[src/rtl/pc_fetch_stage_pkg.sv]
// Shared definitions for the PC fetch stage: reset/increment defaults,
// FSM state encoding, decode-register payload and an alignment helper.
package pc_fetch_stage_pkg;

  localparam int unsigned XLEN     = 32;
  localparam logic [31:0] RESET_PC = 32'h0000_0000;
  localparam int unsigned PC_INCR  = 4;

  typedef enum logic [1:0] {
    IDLE     = 2'd0,
    FETCH    = 2'd1,
    WAIT_DEC = 2'd2
  } fetch_state_e;

  typedef struct packed {
    logic [XLEN-1:0] instr;
    logic [XLEN-1:0] pc;
    logic [XLEN-1:0] pc_plus;
  } dec_payload_t;

  // Redirect targets are forced onto a word boundary.
  function automatic logic [XLEN-1:0] align_word(input logic [XLEN-1:0] addr);
    return {addr[XLEN-1:2], 2'b00};
  endfunction

endpackage

[src/rtl/Mux2to1_32bit.sv]
// 2:1 32-bit selector used on the PC-update path.
module Mux2to1_32bit
  import pc_fetch_stage_pkg::*;
(
  input  logic [XLEN-1:0] Input0,
  input  logic [XLEN-1:0] Input1,
  input  logic            Sel,
  output logic [XLEN-1:0] Result
);

  assign Result = Sel ? Input1 : Input0;

endmodule

[src/rtl/pc_fetch_stage.sv]
// Instruction fetch stage: walks the PC, issues one memory read at a time
// and parks the returned word in a decode register until decode takes it.
module pc_fetch_stage #(
  parameter logic [31:0] RESET_PC = pc_fetch_stage_pkg::RESET_PC,
  parameter int unsigned PC_INCR  = pc_fetch_stage_pkg::PC_INCR
) (
  input  logic        Clk,
  input  logic        Reset,
  input  logic [31:0] PC_Next,
  input  logic        PC_Load,
  output logic        Imem_Req,
  output logic [31:0] Imem_Addr,
  input  logic        Imem_Ack,
  input  logic [31:0] Imem_Data,
  output logic        Dec_Valid,
  input  logic        Dec_Ready,
  output logic [31:0] Dec_Instr,
  output logic [31:0] Dec_PC,
  output logic [31:0] Dec_PCPlus4,
  output logic        Misalign_Err
);

  import pc_fetch_stage_pkg::*;

  fetch_state_e state_q, state_d;
  logic [31:0]  pc_q, pc_d;
  dec_payload_t dec_q, dec_d;
  logic         dec_valid_q, dec_valid_d;
  logic         req_q, req_d;
  logic         misalign_q, misalign_d;

  logic [31:0]  pc_plus_incr;
  logic [31:0]  pc_aligned;
  logic [31:0]  pc_mux;
  logic         redirect;

  assign pc_plus_incr = pc_q + 32'(PC_INCR);
  assign pc_aligned   = align_word(PC_Next);
  assign redirect     = PC_Load && (state_q != IDLE);

  Mux2to1_32bit u_pc_mux (
    .Input0 (pc_plus_incr),
    .Input1 (pc_aligned),
    .Sel    (PC_Load),
    .Result (pc_mux)
  );

  // Next-state: a redirect outranks ack and decode handshake in any active state.
  always_comb begin
    state_d     = state_q;
    pc_d        = pc_q;
    dec_d       = dec_q;
    dec_valid_d = dec_valid_q;
    misalign_d  = misalign_q;

    if (redirect) begin
      pc_d        = pc_mux;
      dec_valid_d = 1'b0;
      state_d     = FETCH;
      if (PC_Next[1:0] != 2'b00) misalign_d = 1'b1;
    end else begin
      case (state_q)
        IDLE: state_d = FETCH;
        FETCH: begin
          if (Imem_Ack) begin
            dec_d       = '{instr: Imem_Data, pc: pc_q, pc_plus: pc_plus_incr};
            dec_valid_d = 1'b1;
            pc_d        = pc_mux;
            state_d     = WAIT_DEC;
          end
        end
        WAIT_DEC: begin
          if (dec_valid_q && Dec_Ready) begin
            dec_valid_d = 1'b0;
            state_d     = FETCH;
          end
        end
        default: state_d = IDLE;
      endcase
    end

    req_d = (state_d == FETCH);
  end

  always_ff @(posedge Clk or posedge Reset) begin
    if (Reset) begin
      state_q     <= IDLE;
      pc_q        <= RESET_PC;
      dec_q       <= '0;
      dec_valid_q <= 1'b0;
      req_q       <= 1'b0;
      misalign_q  <= 1'b0;
    end else begin
      state_q     <= state_d;
      pc_q        <= pc_d;
      dec_q       <= dec_d;
      dec_valid_q <= dec_valid_d;
      req_q       <= req_d;
      misalign_q  <= misalign_d;
    end
  end

  assign Imem_Req     = req_q;
  assign Imem_Addr    = pc_q;
  assign Dec_Valid    = dec_valid_q;
  assign Dec_Instr    = dec_q.instr;
  assign Dec_PC       = dec_q.pc;
  assign Dec_PCPlus4  = dec_q.pc_plus;
  assign Misalign_Err = misalign_q;

endmodule

[config.mk]
export PLATFORM = asap7
export DESIGN_NAME = pc_fetch_stage
export DESIGN_NICKNAME = d
export VERILOG_FILES = /design/src/rtl/pc_fetch_stage_pkg.sv /design/src/rtl/Mux2to1_32bit.sv /design/src/rtl/pc_fetch_stage.sv
export SDC_FILE = /design/constraint.sdc
export NUM_CORES = 1
export LEC_CHECK = 0
export ABC_AREA = 1
export BUFFER_PORTS_ARGS = -buffer_cell BUFx2_ASAP7_75t_R
export CORE_MARGIN = 2
export CORE_UTILIZATION = 40
export CORNER = TC
export CTS_BUF_LIST = BUFx8_ASAP7_75t_R
export CTS_CLUSTER_SIZE = 12
export DETAILED_ROUTE_END_ITERATION = 10
export GPL_TIMING_DRIVEN = 0
export PLACE_DENSITY = 0.66
export SLEW_MARGIN = 20
export SYNTH_ARGS = -nofsm -noshare
export SYNTH_HDL_FRONTEND = slang
export SYNTH_SLANG_ARGS = --single-unit
[constraint.sdc]
# times in ps, capacitances in fF
create_clock -name Clk -period 380 [get_ports Clk]
set_input_delay 0 -clock Clk [delete_from_list [all_inputs] [get_ports Clk]]
set_output_delay 0 -clock Clk [all_outputs]
set_load 2 [all_outputs]
[asap7_excerpts/config.mk]
# Excerpt of asap7/config.mk
# A value set with ?= is a default, which the design's own settings replace.
export DONT_USE_CELLS          = *x1p*_ASAP7* *xp*_ASAP7*
export DONT_USE_CELLS          += SDF* ICG*
export IO_PLACER_H             ?= M4
export IO_PLACER_V             ?= M5
export MIN_ROUTING_LAYER       ?= M2
export MIN_CLK_ROUTING_LAYER   ?= M4
export MAX_ROUTING_LAYER       ?= M7
[asap7_excerpts/tech.lef]
# Excerpt of asap7/lef/asap7_tech_1x_201209.lef
LAYER M2
  TYPE ROUTING ;
  DIRECTION HORIZONTAL ;
  WIDTH 0.018 ;
  PITCH 0.045 0.036 ;
END M2
LAYER M3
  TYPE ROUTING ;
  DIRECTION VERTICAL ;
  PITCH 0.036 ;
  WIDTH 0.018 ;
END M3
LAYER M4
  TYPE ROUTING ;
  DIRECTION HORIZONTAL ;
  PITCH 0.048 ;
  WIDTH 0.024 ;
END M4
LAYER M5
  TYPE ROUTING ;
  DIRECTION VERTICAL ;
  PITCH 0.048 ;
  WIDTH 0.024 ;
END M5
LAYER M6
  TYPE ROUTING ;
  DIRECTION HORIZONTAL ;
  PITCH 0.064 ;
  WIDTH 0.032 ;
END M6
LAYER M7
  TYPE ROUTING ;
  DIRECTION VERTICAL ;
  PITCH 0.064 ;
  WIDTH 0.032 ;
  TYPE ROUTING ;
  DIRECTION VERTICAL ;
END M7
# Excerpt of asap7/lef/asap7sc7p5t_28_R_1x_220121a.lef
SITE asap7sc7p5t
  CLASS CORE ;
  SIZE 0.054 BY 0.270 ;
END asap7sc7p5t
[asap7_excerpts/setRC.tcl]
# Excerpt of asap7/setRC.tcl
# kohm/um and fF/um, for estimates until the routed wires are extracted.
set_layer_rc -layer M2 -resistance 4.62311E-02 -capacitance 1.84542E-01
set_layer_rc -layer M3 -resistance 3.63251E-02 -capacitance 1.53955E-01
set_layer_rc -layer M4 -resistance 2.03083E-02 -capacitance 1.89434E-01
set_layer_rc -layer M5 -resistance 1.93005E-02 -capacitance 1.71593E-01
set_layer_rc -layer M6 -resistance 1.18619E-02 -capacitance 1.76146E-01
set_layer_rc -layer M7 -resistance 1.25311E-02 -capacitance 1.47030E-01
set_wire_rc -signal -resistance 3.23151E-02 -capacitance 1.73323E-01
set_wire_rc -clock -resistance 5.13971E-02 -capacitance 1.44549E-01
[asap7_excerpts/cells.lib]
/* Parts of the Liberty data used for synthesis and timing (excerpt, values as in the source). It
   holds, for a selection of cell families, the type with the most instances after synthesis (run
   1). Some cells of the worst setup path after synthesis (run 1) are included. Delay tables are
   given for some arcs of that path, cut to the rows and columns near its slews and loads. All files
   have the units and conditions of the first. Other cells, attributes and tables are omitted. */
/* asap7/lib/NLDM/asap7sc7p5t_AO_RVT_TT_nldm_211120.lib.gz */
library (asap7sc7p5t_AO_RVT_TT_nldm_211120) {
  delay_model : table_lookup;
  capacitive_load_unit (1,ff);
  leakage_power_unit : "1pW";
  time_unit : "1ps";
  voltage_unit : "1V";
  input_threshold_pct_fall : 50;
  input_threshold_pct_rise : 50;
  nom_temperature : 25;
  nom_voltage : 0.7;
  output_threshold_pct_fall : 50;
  output_threshold_pct_rise : 50;
  slew_lower_threshold_pct_fall : 10;
  slew_lower_threshold_pct_rise : 10;
  slew_upper_threshold_pct_fall : 90;
  slew_upper_threshold_pct_rise : 90;
  operating_conditions (PVT_0P7V_25C) {
    process : 1;
    temperature : 25;
    voltage : 0.7;
  }
  lu_table_template (delay_template_7x7_x1) {
    variable_1 : input_net_transition;
    variable_2 : total_output_net_capacitance;
  }
  cell (AO21x1_ASAP7_75t_R) {
    area : 0.08748;
    leakage_power () {
      value : 121.333;
    }
    pin (Y) {
      direction : output;
      function : "(A1 * A2) + (B)";
    }
    pin (A1) {
      direction : input;
      capacitance : 0.556025;
      rise_capacitance : 0.556025;
      fall_capacitance : 0.547479;
    }
    pin (A2) {
      direction : input;
      capacitance : 0.57002;
      rise_capacitance : 0.57002;
      fall_capacitance : 0.56961;
    }
    pin (B) {
      direction : input;
      capacitance : 0.570737;
      rise_capacitance : 0.56451;
      fall_capacitance : 0.570737;
    }
  }
  cell (AOI21x1_ASAP7_75t_R) {
    area : 0.11664;
    pin (Y) {
      direction : output;
      function : "(!A1 * !B) + (!A2 * !B)";
      timing () {
        related_pin : "A2";
        timing_sense : negative_unate;
        timing_type : combinational;
        cell_fall (delay_template_7x7_x1) {
          index_1 ("20, 40");
          index_2 ("0.36, 0.72, 1.44");
          values ( \
            "9.68339, 10.9649, 13.3614", \
            "12.2613, 13.8808, 16.7794" \
          );
        }
      }
    }
    pin (A1) {
      direction : input;
      capacitance : 1.11252;
      rise_capacitance : 1.09883;
      fall_capacitance : 1.11252;
    }
    pin (A2) {
      direction : input;
      capacitance : 0.963289;
      rise_capacitance : 0.963289;
      fall_capacitance : 0.962465;
    }
    pin (B) {
      direction : input;
      capacitance : 1.13437;
      rise_capacitance : 1.13437;
      fall_capacitance : 1.1324;
    }
  }
}
/* asap7/lib/NLDM/asap7sc7p5t_INVBUF_RVT_TT_nldm_220122.lib.gz */
library (asap7sc7p5t_INVBUF_RVT_TT_nldm_211120) {
  cell (INVx1_ASAP7_75t_R) {
    area : 0.04374;
    leakage_power () {
      value : 51.1588;
    }
    pin (Y) {
      direction : output;
      function : "!A";
    }
    pin (A) {
      direction : input;
      capacitance : 0.619928;
      rise_capacitance : 0.619928;
      fall_capacitance : 0.619647;
    }
  }
}
/* asap7/lib/NLDM/asap7sc7p5t_OA_RVT_TT_nldm_211120.lib.gz */
library (asap7sc7p5t_OA_RVT_TT_nldm_211120) {
  lu_table_template (delay_template_7x7_x1) {
    variable_1 : input_net_transition;
    variable_2 : total_output_net_capacitance;
  }
  cell (OAI21x1_ASAP7_75t_R) {
    area : 0.11664;
    pin (Y) {
      direction : output;
      function : "(!A1 * !A2) + (!B)";
      timing () {
        related_pin : "A2";
        timing_sense : negative_unate;
        timing_type : combinational;
        cell_rise (delay_template_7x7_x1) {
          index_1 ("10, 20");
          index_2 ("0.72, 1.44, 2.88");
          values ( \
            "11.6909, 14.5349, 20.1832", \
            "14.1583, 17.2087, 22.8561" \
          );
        }
      }
    }
    pin (A1) {
      direction : input;
      capacitance : 1.1124;
      rise_capacitance : 1.1124;
      fall_capacitance : 1.09705;
    }
    pin (A2) {
      direction : input;
      capacitance : 0.952497;
      rise_capacitance : 0.952497;
      fall_capacitance : 0.952422;
    }
    pin (B) {
      direction : input;
      capacitance : 1.25069;
      rise_capacitance : 1.24855;
      fall_capacitance : 1.25069;
    }
  }
}
/* asap7/lib/NLDM/asap7sc7p5t_SEQ_RVT_TT_nldm_220123.lib */
library (asap7sc7p5t_SEQ_RVT_TT_nldm_220123) {
  cell (DFFASRHQNx1_ASAP7_75t_R) {
    area : 0.37908;
    leakage_power () {
      value : 288.555;
    }
    pin (QN) {
      direction : output;
      function : "IQN";
    }
    pin (CLK) {
      direction : input;
      capacitance : 0.462899;
      rise_capacitance : 0.462899;
      fall_capacitance : 0.461096;
    }
    pin (D) {
      direction : input;
      capacitance : 0.561679;
      rise_capacitance : 0.561679;
      fall_capacitance : 0.558755;
    }
    pin (RESETN) {
      direction : input;
      capacitance : 0.73979;
      rise_capacitance : 0.73979;
      fall_capacitance : 0.737324;
    }
    pin (SETN) {
      direction : input;
      capacitance : 1.07945;
      rise_capacitance : 1.07724;
      fall_capacitance : 1.07945;
    }
    ff (IQN,IQNN) {
      clear : "!SETN";
      clocked_on : "CLK";
      next_state : "!D";
      preset : "!RESETN";
    }
  }
}
/* asap7/lib/NLDM/asap7sc7p5t_SIMPLE_RVT_TT_nldm_211120.lib.gz */
library (asap7sc7p5t_SIMPLE_RVT_TT_nldm_211120) {
  lu_table_template (delay_template_7x7_x1) {
    variable_1 : input_net_transition;
    variable_2 : total_output_net_capacitance;
  }
  cell (NAND2x1_ASAP7_75t_R) {
    area : 0.08748;
    pin (Y) {
      direction : output;
      function : "(!A) + (!B)";
      timing () {
        related_pin : "B";
        timing_sense : negative_unate;
        timing_type : combinational;
        cell_rise (delay_template_7x7_x1) {
          index_1 ("10, 20");
          index_2 ("1.44, 2.88");
          values ( \
            "13.1686, 19.0423", \
            "16.7799, 22.6515" \
          );
        }
      }
    }
    pin (A) {
      direction : input;
      capacitance : 0.990183;
      rise_capacitance : 0.990183;
      fall_capacitance : 0.953971;
    }
    pin (B) {
      direction : input;
      capacitance : 0.990331;
      rise_capacitance : 0.988843;
      fall_capacitance : 0.990331;
    }
  }
  cell (NOR2x1_ASAP7_75t_R) {
    area : 0.08748;
    leakage_power () {
      value : 82.0628;
    }
    pin (Y) {
      direction : output;
      function : "(!A * !B)";
      timing () {
        related_pin : "A";
        timing_sense : negative_unate;
        timing_type : combinational;
        cell_fall (delay_template_7x7_x1) {
          index_1 ("20, 40");
          index_2 ("0.72, 1.44, 2.88");
          values ( \
            "13.661, 16.4268, 21.2972", \
            "18.1092, 21.9899, 28.065" \
          );
        }
      }
    }
    pin (A) {
      direction : input;
      capacitance : 1.00136;
      rise_capacitance : 0.963743;
      fall_capacitance : 1.00136;
    }
    pin (B) {
      direction : input;
      capacitance : 1.01718;
      rise_capacitance : 1.01718;
      fall_capacitance : 1.01471;
    }
  }
}
# Yosys cells after proc, flatten, opt, wreduce, memory -nomap -nowiden
# Index checks and enable logic that the tools add are counted.
[totals]
reg_bits = 133
[classes]
n_addsub = 1
eq_ne = 5
muxes = 12
n_bitwise = 1
reduce_logical = 12
[ops]
columns = ["cell", "n"]
rows = [
  ["$mux W32", 4],
  ["$add A32 B3 Y32 const B", 1],
  ["$reduce_bool A2 Y1", 4],
  ["$mux W2", 3],
  ["$ne A3 B3 Y1 const B", 2],
  ["$pmux W2 S3", 1],
  ["$reduce_and A3 Y1", 2],
  ["$eq A2 B1 Y1 const B", 2],
  ["$reduce_and A2 Y1", 2],
  ["$mux W1", 3],
  ["$reduce_bool A3 Y1", 1],
  ["$eq A2 B2 Y1 const B", 1],
  ["$logic_and A1 B1 Y1", 2],
  ["$logic_not A2 Y1", 1],
  ["$pmux W1 S2", 1],
  ["$not A1 Y1", 1],
]

# Longest topological paths before layout
# Gate-level depths: netlist (run 1).
[logic_depth]
depth_word = 5
mapped_depth = 9

# Cells and area by module
# Synthesis (run 1) repeated with hierarchy kept, for this count alone.
[unflattened]
cells_unflattened = 851
area_unflattened_um2 = 114.949
[modules_own_cells]
columns = ["module", "n_inst", "cells_per_inst", "area_per_inst_um2"]
rows = [
  ["pc_fetch_stage", 1, 747, 101.375],
  ["Mux2to1_32bit", 1, 104, 13.574],
]

# Least setup slack after synthesis (run 1)
# OpenSTA, ideal clock, no wires.
[synth_path]
path_kind = "reg2reg"
startpoint = "register pc_q[2] (netlist: Imem_Addr[2])"
endpoint = "register pc_q[31] (netlist: Imem_Addr[31])"
arrival_ps = 235.8
slack_ps = 120.3
stages_incl_launch_ff = 9
cell_sequence = "DFFASRHQNx1 > NOR2x2 > NAND2x2 > NOR2x1 > NAND2x2 > NOR2x1 > NAND2x1 > AOI21x1 > OAI21x1"
[synth_via]
elab_chain_len = 5
[synth_rtl]
columns = ["element", "line_no", "text"]
rows = [
  ["from (decl)", "pc_fetch_stage.sv:26", "logic [31:0] pc_q, pc_d;"],
  ["from (signal assigned)", "pc_fetch_stage.sv:95", "pc_q <= pc_d;"],
  ["$add A32 B3 Y32 (*)", "pc_fetch_stage.sv:37", "assign pc_plus_incr = pc_q + 32'(PC_INCR);"],
  ["$mux W32 (*)", "Mux2to1_32bit.sv:11", "assign Result = Sel ? Input1 : Input0;"],
  ["$mux W32", "pc_fetch_stage.sv:65", "if (Imem_Ack) begin"],
  ["$mux W32", "pc_fetch_stage.sv:62", "case (state_q)"],
  ["$mux W32 (*)", "pc_fetch_stage.sv:56", "if (redirect) begin"],
]
# Mark *: on every way between the ends. The rest lies on a longest branch, timed or not. The select of a mux whose other input is x is not followed.
# A chain may end at the register's enable or synchronous reset.

# Worst setup path after layout (run 1)
[layout_path]
startpoint = "register pc_q[6] (netlist: Imem_Addr[6])"
endpoint = "register pc_q[20] (netlist: Imem_Addr[20])"
# Same word-level chain as after synthesis.

# The excerpt's cells in the synthesized netlist (run 1)
[synth_cells_by_type]
columns = ["cell_type", "n", "area_um2"]
rows = [
  ["INVx1", 137, 5.992],
  ["DFFASRHQNx1", 126, 47.764],
  ["NOR2x1", 126, 11.022],
  ["AO21x1", 95, 8.311],
  ["NAND2x1", 65, 5.686],
  ["OAI21x1", 33, 3.849],
  ["AOI21x1", 19, 2.216],
  ["other types (31)", 152, 18.429],
  ["all cells", 753, 103.270],
]

# Cell delays on the worst setup path before layout (run 1)
# OpenSTA, ideal clock, no wires.
[synth_path_start]
path_kind = "reg2reg"
launch_clock_arrival_ps = 0.0
[synth_path_arcs]
columns = ["cell_type", "arc", "edges", "input_transition_ps", "load_fF", "arc_delay_ps", "out_arrival_ps"]
rows = [
  ["DFFASRHQNx1", "CLK->QN", "rise->rise", 0.0, 3.81, 67.8, 67.8],
  ["NOR2x2", "A->Y", "rise->fall", 47.0, 4.35, 26.5, 94.3],
  ["NAND2x2", "A->Y", "fall->rise", 28.1, 6.35, 28.8, 123.1],
  ["NOR2x1", "B->Y", "rise->fall", 37.4, 2.77, 24.9, 148.0],
  ["NAND2x2", "A->Y", "fall->rise", 33.0, 4.54, 26.7, 174.7],
  ["NOR2x1", "A->Y", "rise->fall", 31.2, 0.99, 17.4, 192.1],
  ["NAND2x1", "B->Y", "fall->rise", 17.3, 1.95, 17.9, 210.0],
  ["AOI21x1", "A2->Y", "rise->fall", 29.1, 0.95, 13.1, 223.1],
  ["OAI21x1", "A2->Y", "fall->rise", 16.7, 0.56, 12.7, 235.8],
]
[synth_capture]
arrival_ps = 235.8
required_ps = 356.1
slack_ps = 120.3

==> summary.md, run 1 <==
| Metric | Value |
|---|---|
| Status | `complete, no violations` |
| Final period utilization | `0.807` |
| Final worst path period need | `307 ps` |
| I/O pins | `200` |
| Fill cell total of the finished layout | `1,440` |
| CTS H-Tree Depth | `4` |
| Max-slew headroom | `0.565` |
| Drt first pass iters | `4` |
| Post-cts resize count | `0` |
| Root Buffer | `BUFx8` |
| CP Class | `flop to flop` |
| Worst-Skew Late Latency | `64 ps` |
| Max Clk Rate | `3260 MHz` |
| DRC errors left | `0` |
| IO Port Bufs | `192` |
| Reg clk slew, reported paths | `18 ps` |
| Routed WL per cell | `2.02 um` |
| Crit path top cell by count | `NAND2x2` |
| Max-slew violations | `0` |
| Die area | `403 um2` |
| Finished Core Util | `0.584` |
| GRT Total Usage | `0.0864` |
| CP max FO | `5` |
| Max clock buf depth | `2` |
| Antenna violation net count after detailed routing | `0` |
| Layout Nets | `1,368` |
| Pleak | `0.101 uW` |
| Starting DRT DRC Count | `201` |
| Starting density of the core | `0.413` |
| CP max-delay cell | `DFFASRHQNx1` |
| RSZ-0062 raised after global routing | `false` |
| Worst vdd ir | `4710 uV` |
| MaxCap Viol Count | `0` |
| Most common cell after layout, fill and taps aside | `BUFx2` |
| Critical path cell sequence | `NOR2x1 -> NAND2x2 -> NOR3x1 -> NAND2x2 -> XOR2x1 -> OAI21x1 -> BUFx2 -> NAND2x1` |
| Type of the most critical hold path | `primary input to flop` |
| Largest net degree at the start of global routing | `37` |
| Fin Hold WS | `5.20 ps` |
| CP arrival | `351 ps` |
| Worst-Margin Slew | `139 ps` |
| Final hold vios | `0` |
| Total gr overflow | `0` |
| Post-synthesis register bit count | `126` |
| Setup violators final | `0` |
| Hpwl dp | `2.19 mm` |
| Worst Path Required | `424 ps` |
| Share of cells above drive strength 1 | `0.416` |
| Core region area | `250 um2` |
| Die height | `20.1 um` |
| Most frequent cells in the layout | `BUFx2 (409), INVx1 (138), DFFASRHQNx1 (126), TIEHIx1 (126), NOR2x1 (126)` |
| Max incr delay on CP | `79 ps` |
| Reg2Reg Setup Slack | `73 ps` |
| Unique masters post-synth | `38` |
| Post-Syn Instances | `753` |
| Die width | `20.1 um` |
| GPL Wtd Cong | `0.577` |
| Postcts setup bufs | `0` |
| Skew final | `5.10 ps` |
| Inserted Clock Buffers | `17` |
| Vias | `8,495` |
| First-pass GRT wire length | `4.46 mm` |
| Row count | `58` |
| PD cells | `11,600 nW/um2` |
| Syn Area/Cell | `0.137 um2` |
| Sequential area share after synthesis | `0.463` |
| Clk sinks | `126` |
| # diodes | `0` |
| Synthesized area | `103 um2` |
| Cts hold-fix bufs | `202` |
| Crit end category | `flop` |
| Ys Warns | `1` |
| Vias per inst | `5.95` |
| Area Growth Syn to Fin | `41.6%` |
| CTS tree | `built` |
| Vias in the first global route | `8,074` |
| Routed WL | `2.89 mm` |
| Worst setup SP type | `flop` |
==> kinds of logic after synthesis <==
kind of cell,count (synthesis),synth area share
other,2,0.000847
and+or+nand+nor,242,0.218
buffers and inverters,185,0.111
xor gates and xnor gates,16,0.0251
DFF,126,0.463
AOI/OAI and AO/OA,182,0.183
==> synthesized netlist by cell type <==
| library cell | number | share of area |
|---|---|---|
| INVx2 | 3 | 0.0017 |
| AND3x1 | 6 | 0.0051 |
| INVx1 | 137 | 0.058 |
| INVx3 | 1 | 0.00071 |
| AOI22x1 | 4 | 0.0056 |
| AO22x2 | 3 | 0.0042 |
| NOR2x2 | 5 | 0.0071 |
| TIEHIx1 | 1 | 0.00042 |
| AO21x2 | 6 | 0.0059 |
| BUFx6f | 6 | 0.0085 |
| AO221x1 | 1 | 0.0014 |
| BUFx4f | 1 | 0.0011 |
| AND4x1 | 1 | 0.00099 |
| XOR2x2 | 14 | 0.022 |
| OR2x2 | 4 | 0.0034 |
| NAND3x1 | 1 | 0.0016 |
| OAI21x1 | 33 | 0.037 |
| BUFx2 | 15 | 0.011 |
| AOI211x1 | 1 | 0.0017 |
| OA21x2 | 9 | 0.0089 |
| OR3x1 | 2 | 0.0017 |
| AND2x4 | 1 | 0.0014 |
| AND2x2 | 16 | 0.014 |
| TIELOx1 | 1 | 0.00042 |
| OR4x1 | 1 | 0.00099 |
| NAND2x2 | 6 | 0.0085 |
| AOI21x1 | 19 | 0.021 |
| NOR3x1 | 7 | 0.011 |
| NAND2x1 | 65 | 0.055 |
| BUFx3 | 15 | 0.013 |
| NOR2x1 | 126 | 0.11 |
| DFFASRHQNx1 | 126 | 0.46 |
| OA22x2 | 5 | 0.0071 |
| OAI22x1 | 6 | 0.0085 |
| OR3x2 | 1 | 0.00099 |
| XOR2x1 | 2 | 0.0034 |
| BUFx12f | 7 | 0.018 |
| AO21x1 | 95 | 0.080 |
==> critical path, delay by kind of cell (launching register included) <==
family / cells / cell delay (ps)
AOI/OAI and AO/OA: 1 / 13
buffers and inverters: 1 / 21
xor gates and xnor gates: 1 / 32
DFF: 1 / 79
and+or+nand+nor: 5 / 139
==> metrics by stage <==
stage	area [um2]	total power [uW]	TNS, ps	cells	setup slack (ps)
finish	146	1690	0	1428	73.2
detailed placement	127	1290	0	1194	92.5
global route	146	1760	0	1428	58.4
CTS	146	1700	0	1428	72.4
global placement	126	1290	-9723	1191	-82.5
floorplan	109	1080	0	883	41.1
==> registers in the layout, indices dropped and copies added (netlist names) <==
name	cells
Dec_Instr	32
Dec_Valid	1
Dec_PCPlus4	30
Imem_Addr	30
Imem_Req	1
state_q	1
Dec_PC	30
Misalign_Err	1
==> per-layer routing <==
metal | share of wire | up-vias | routed length [um] | global-route usage
M1 | - | 3264 | - | -
M2 | 0.38 | 4585 | 1090 | 0.193
M3 | 0.47 | 531 | 1370 | 0.171
M4 | 0.11 | 115 | 306 | 0.0324
M5 | 0.043 | 0 | 125 | 0.0269
M6 | 0 | 0 | 0 | 0
M7 | 0 | - | 0 | 0
==> layout make-up <==
| class | count | area, um2 | area share |
|---|---|---|---|
| flip-flops and latches | 126 | 47.8 | 0.327 |
| repair buffers | 397 | 29.7 | 0.203 |
| well taps | 116 | 3.38 | 0.0231 |
| plain buffers | 44 | 5.23 | 0.0358 |
| inverters | 141 | 6.28 | 0.0430 |
| clock inverters | 15 | 1.21 | 0.00827 |
| clock buffers | 17 | 2.97 | 0.0203 |
| tie cells | 132 | 5.77 | 0.0395 |
| multi-input cells | 440 | 43.9 | 0.300 |
==> path summary, 6_finish.rpt <==
check | depth (start not counted) | to | from
setup / recovery | 8 | Imem_Addr[20] | Imem_Addr[6]
hold / removal | 5 | Dec_Instr[30] | Imem_Data[30]
setup reg to reg | 8 | Imem_Addr[20] | Imem_Addr[6]
hold reg to reg | 1 | Dec_PCPlus4[30] | Dec_PCPlus4[30]
max in group asynchronous | 6 | Dec_Instr[25] | Reset
min in group asynchronous | 6 | Dec_PCPlus4[4] | Reset
==> report_power, final <==
part | total [uW] | internal (uW) | switching [uW]
Clock | 339 | 168 | 170
Sequential | 609 | 512 | 96.7
Combinational | 743 | 361 | 381
Power figures use the tool's default switching activity.
==> run 2: changes to the inputs <==
Settings changed: PLACE_DENSITY 0.66 to 0.68.
Clock period 380 ps to 280 ps, I/O delays scaled along.
==> summary.md, run 2 (synthesized netlist as in run 1, its figures left out) <==
| Metric | Value |
|---|---|
| Wl on M2 | `1.10 mm` |
| Reg clk slew, reported paths | `18 ps` |
| Delay-heaviest family, CP | `simple AND/OR/NAND/NOR gates` |
| WL M4 | `327 um` |
| Core region area | `250 um2` |
| Levels on crit path | `7` |
| Failing checks | `negative setup slack` |
| Hpwl dp | `2.19 mm` |
| Setup violators final | `1` |
| Worst Path Required | `326 ps` |
| Die area | `403 um2` |
| Root Buffer | `BUFx8` |
| Die height | `20.1 um` |
| Max reg flops | `32` |
| Worst reg2reg endpoint | `Dec_PCPlus4[25]` |
| First-pass GRT wire length | `4.51 mm` |
| Total gr overflow | `0` |
| Worst r2r path cells | `7` |
| Routed WL per cell | `2.06 um` |
| Clk sinks | `126` |
| Starting DRT DRC Count | `141` |
| Post-DP Area | `127 um2` |
| Type of the most critical hold path | `primary input to flop` |
| Max-slew headroom | `0.642` |
| Final worst setup slack | `-0.285 ps` |
| Finished Core Util | `0.593` |
| Vias per inst | `6.10` |
| CP max-delay cell | `DFFASRHQNx1` |
| Starting density of the core | `0.413` |
| Crit end category | `flop` |
| CP Class | `flop to flop` |
| Final hold vios | `0` |
| DR WL M3 | `1.42 mm` |
| Reg2Reg Setup Slack | `-0.3 ps` |
| Inserted Clock Buffers | `17` |
| GPL Wtd Cong | `0.586` |
| CP Launch Point | `Imem_Addr[7]` |
| Die width | `20.1 um` |
| GRT Total Usage | `0.0873` |
| Fill cell total of the finished layout | `1,316` |
| DRC errors left | `0` |
| Max incr delay on CP | `76 ps` |
| Largest net degree at the start of global routing | `57` |
| CP arrival | `326 ps` |
| Drt first pass iters | `3` |
| Final worst path period need | `280 ps` |
| Area Growth Syn to Fin | `43.8%` |
| # diodes | `0` |
| CP max FO | `4` |
| IO Port Bufs | `192` |
| Skew final | `9.29 ps` |
| PD cells | `15,700 nW/um2` |
| Pleak | `0.104 uW` |
| Max Clk Rate | `3570 MHz` |
| Vias | `8,766` |
| Worst path buffer plus inverter count | `0` |
| CTS tree | `built` |
| MaxCap Viol Count | `0` |
| Critical path cell sequence | `NOR2x1 -> NAND2x2 -> NOR2x2 -> NAND2x2 -> OR2x2 -> AO21x1 -> AND2x2` |
| Status | `finished, violations left` |
| Final period utilization | `1.00` |
| Routed WL | `2.96 mm` |
| Worst-Skew Late Latency | `69 ps` |
| Max clock buf depth | `2` |
| Antenna violation net count after detailed routing | `0` |
| RR Startpoint | `Imem_Addr[7]` |
| Sequential Area | `47.8 um2` |
| Worst-Margin Slew | `115 ps` |
| Worst setup SP type | `flop` |
| Most common cell after layout, fill and taps aside | `BUFx2` |
| CTS H-Tree Depth | `4` |
| Worst vdd ir | `5450 uV` |
| Final Instance Area | `148 um2` |
| Row count | `58` |
| Layout Nets | `1,377` |
| Crit path top cell by count | `NAND2x2` |
| Area of the multi-input gates | `44.3 um2` |
| Max-slew violations | `0` |
| Most frequent cells in the layout | `BUFx2 (396), INVx1 (136), DFFASRHQNx1 (126), TIEHIx1 (126), NOR2x1 (125)` |
| I/O pins | `200` |
| End of the critical path | `Dec_PCPlus4[25]` |
| Share of cells above drive strength 1 | `0.425` |
| Vias in the first global route | `8,216` |
| RSZ-0062 raised after global routing | `true` |
[run 2: per-layer routing]
metal / part of all wire / track usage
M2: 0.37 / 0.195
M3: 0.48 / 0.174
M4: 0.11 / 0.0337
M5: 0.037 / 0.0245
M6: 0 / 0
M7: 0 / 0
[run 2: stage by stage]
stage	power [uW]	hold WS (ps)	TNS (ps)	worst slack [ps]	instances
CTS	2310	1.53	0	0.643	1419
detailed placement	1760	14.3	-35.3	-6.47	1193
finish	2320	1.75	-0.285	-0.285	1437
floorplan	1470	6.39	0	20.3	883
global placement	1750	24.3	-27.2	-7.13	1191
global route	2410	0.551	-26.3	-8.22	1437
[run 2: tightest hold or removal path: stages]
cell and delay [ps]:
BUFx2 15, BUFx2 17, BUFx2 17, BUFx2 17
AO21x1 19
[run 2: power breakdown]
part           internal (uW)  leakage [uW]  total (uW)  switching (uW)
clock network            240       0.00609         503             263
registers                694        0.0219         823             129
logic                    476        0.0762         999             523
[run 2: worst min path at each step]
stage,from,to,slack [ps],depth (start not counted)
floorplan,PC_Next[1],Misalign_Err,6,2
global placement,PC_Next[1],Misalign_Err,24,3
detailed placement,Reset,Dec_Instr[21],14,2
CTS,PC_Load,Imem_Addr[15],2,4
global route,PC_Load,Imem_Addr[15],0.6,4
finish,Imem_Data[5],Dec_Instr[5],2,5
[run 2: repair_timing]
item	in CTS	in global routing
hold buffers	189	0
hold endpoints to repair	192	0
pin swaps	3	12
setup buffers	5	18
gates resized for setup	3	2
setup endpoints to repair	6	91
[run 2: layout make-up]
class | count | share of cell area
clock buffers | 17 | 0.0200
multi-input cells | 440 | 0.298
plain buffers | 44 | 0.0355
repair buffers | 406 | 0.207
well taps | 116 | 0.0228
tie cells | 132 | 0.0389
inverters | 141 | 0.0424
clock inverters | 15 | 0.0137
flip-flops and latches | 126 | 0.322
==> run 3: changes to the inputs <==
--- a/config.mk
+++ b/config.mk
@@ -16,4 +16,5 @@
 export GPL_TIMING_DRIVEN = 0
 export PLACE_DENSITY = 0.68
+export SETUP_SLACK_MARGIN = 15.0
 export SLEW_MARGIN = 20
 export SYNTH_ARGS = -nofsm -noshare
==> constraint.sdc (replaced) <==
# times in ps, capacitances in fF
create_clock -name Clk -period 280 [get_ports Clk]
set_input_delay 14 -clock Clk [delete_from_list [all_inputs] [get_ports Clk]]
set_output_delay 14 -clock Clk [all_outputs]
set_load 2 [all_outputs]
==> summary.md, run 3 (synthesized netlist as in run 1, its figures left out) <==
| Metric | Value |
|---|---|
| Fill cell total of the finished layout | `1,347` |
| Final hold vios | `0` |
| Reg clk slew, reported paths | `19 ps` |
| Root Buffer | `BUFx8` |
| CP max FO | `5` |
| I/O pins | `200` |
| Type of the most critical hold path | `primary input to flop` |
| Hpwl dp | `2.19 mm` |
| Max reg flops | `32` |
| Die area | `403 um2` |
| Worst-Skew Late Latency | `69 ps` |
| Final worst path period need | `275 ps` |
| RR Startpoint | `Imem_Addr[4]` |
| Antenna violation net count after detailed routing | `0` |
| Layout Nets | `1,332` |
| Routed WL | `2.91 mm` |
| Most frequent cells in the layout | `BUFx2 (346), INVx1 (135), DFFASRHQNx1 (126), TIEHIx1 (126), NOR2x1 (124)` |
| GPL Wtd Cong | `0.586` |
| Vias | `8,506` |
| Final period utilization | `0.982` |
| Worst-Margin Slew | `103 ps` |
| CTS H-Tree Depth | `4` |
| Skew final | `9.50 ps` |
| Worst vdd ir | `5640 uV` |
| Post-DP Area | `127 um2` |
| Vias in the first global route | `7,870` |
| Worst Path Required | `326 ps` |
| IO Port Bufs | `192` |
| Inst Count DP | `1,193` |
| Place WS | `-6.47 ps` |
| Vias per inst | `6.11` |
| Die width | `20.1 um` |
| # diodes | `0` |
| Max clock buf depth | `2` |
| Row count | `58` |
| Die height | `20.1 um` |
| Core region area | `250 um2` |
| Share of cells above drive strength 1 | `0.407` |
| Pleak | `0.102 uW` |
| Area Growth Syn to Fin | `40.8%` |
| Worst r2r path cells | `8` |
| Max-slew violations | `0` |
| Clk sinks | `126` |
| Max Clk Rate | `3640 MHz` |
| Final worst setup slack | `5.01 ps` |
| Status | `complete, no violations` |
| Drt first pass iters | `4` |
| Most common cell after layout, fill and taps aside | `BUFx2` |
| Worst setup SP type | `flop` |
| Total gr overflow | `0` |
| Worst reg2reg endpoint | `Dec_PCPlus4[23]` |
| Routed WL per cell | `2.09 um` |
| MaxCap Viol Count | `0` |
| End of the critical path | `Dec_PCPlus4[23]` |
| Reg2Reg Setup Slack | `5 ps` |
| GRT Total Usage | `0.0855` |
| CP arrival | `321 ps` |
| Starting DRT DRC Count | `146` |
| Fin cells | `1,392` |
| Inserted Clock Buffers | `17` |
| DRC errors left | `0` |
| First-pass GRT wire length | `4.40 mm` |
| Crit end category | `flop` |
| Starting density of the core | `0.413` |
| Setup violators final | `0` |
| Fin Hold WS | `0.298 ps` |
| CTS tree | `built` |
| Max-slew headroom | `0.677` |
| CP Class | `flop to flop` |
| Final Instance Area | `145 um2` |
| Largest net degree at the start of global routing | `57` |
| PD cells | `15,900 nW/um2` |
| RSZ-0062 raised after global routing | `true` |
| CP Launch Point | `Imem_Addr[4]` |
==> run 3: cell count changes in the layout (fill, tap and decap cells not counted) <==
cell,change
BUFx3,+5
NOR2x2,+1
NOR2x1,-1
BUFx2,-50
NAND2x1,-1
NAND2x2,+1
INVx1,-1
INVx2,+1
==> run 3: what timing repair did <==
| item | in CTS | in global routing |
|---|---|---|
| resized for setup | 6 | 2 |
| setup endpoints to repair | 115 | 110 |
| pin swaps | 14 | 21 |
| setup buffers | 15 | 13 |
| hold buffers | 123 | 16 |
| hold endpoints to repair | 93 | 16 |
==> run 3: metal layers <==
layer | part of all wire | track usage | vias to the layer above | routed length [um]
M5 | 0.039 | 0.0249 | 2 | 114
M2 | 0.37 | 0.193 | 4599 | 1090
M1 | - | - | 3190 | -
M4 | 0.11 | 0.0343 | 112 | 328
M7 | 0 | 0 | - | 0
M6 | 0.00069 | 0 | 0 | 2
M3 | 0.47 | 0.167 | 603 | 1380
==> run 3: cell type report <==
cell class              instances  area, um2  share of cell area
well taps                     116       3.38              0.0233
clock inverters                15       2.03              0.0139
clock buffers                  17       2.97              0.0205
tie cells                     132       5.77              0.0397
repair buffers                361       27.5               0.189
inverters                     141       6.31              0.0434
plain buffers                  44       5.26              0.0362
flip-flops and latches        126       47.8               0.329
multi-input cells             440       44.4               0.305
==> run 3: worst max-delay path, cell delays in order (launching register included) <==
cell and delay, ps:
DFFASRHQNx1 74, NOR2x1 28, NAND2x2 28, NOR2x2 21, NAND2x2 18, BUFx3 23
OAI21x1 15, AO21x1 22, AND2x2 20
==> run 3: where the power goes <==
group / internal [uW] / switching [uW] / total [uW]
clock network: 240 / 263 / 503
logic: 468 / 520 / 988
registers: 694 / 127 / 821
==> run 3: worst min path at each step <==
stage / start / end / slack (ps) / cells after the start
2_1_floorplan: PC_Next[1] / Misalign_Err / 20 / 2
3_3_place_gp: PC_Next[1] / Misalign_Err / 38 / 3
3_5_place_dp: Reset / Dec_Instr[21] / 28 / 2
4_1_cts: Imem_Data[6] / Dec_Instr[6] / 0.07 / 4
5_1_grt: Imem_Data[31] / Dec_Instr[31] / 0.06 / 4
6_report: PC_Next[26] / Imem_Addr[26] / 0.3 / 5
==> run 3: through the flow <==
stage | power (uW) | util | TNS [ps]
after global routing | 2400 | 0.581 | -6.32
after global placement | 1750 | 0.505 | -27.2
final | 2310 | 0.581 | 0
after CTS | 2300 | 0.571 | 0
after floorplan | 1470 | - | 0
after detailed placement | 1760 | 0.508 | -35.3
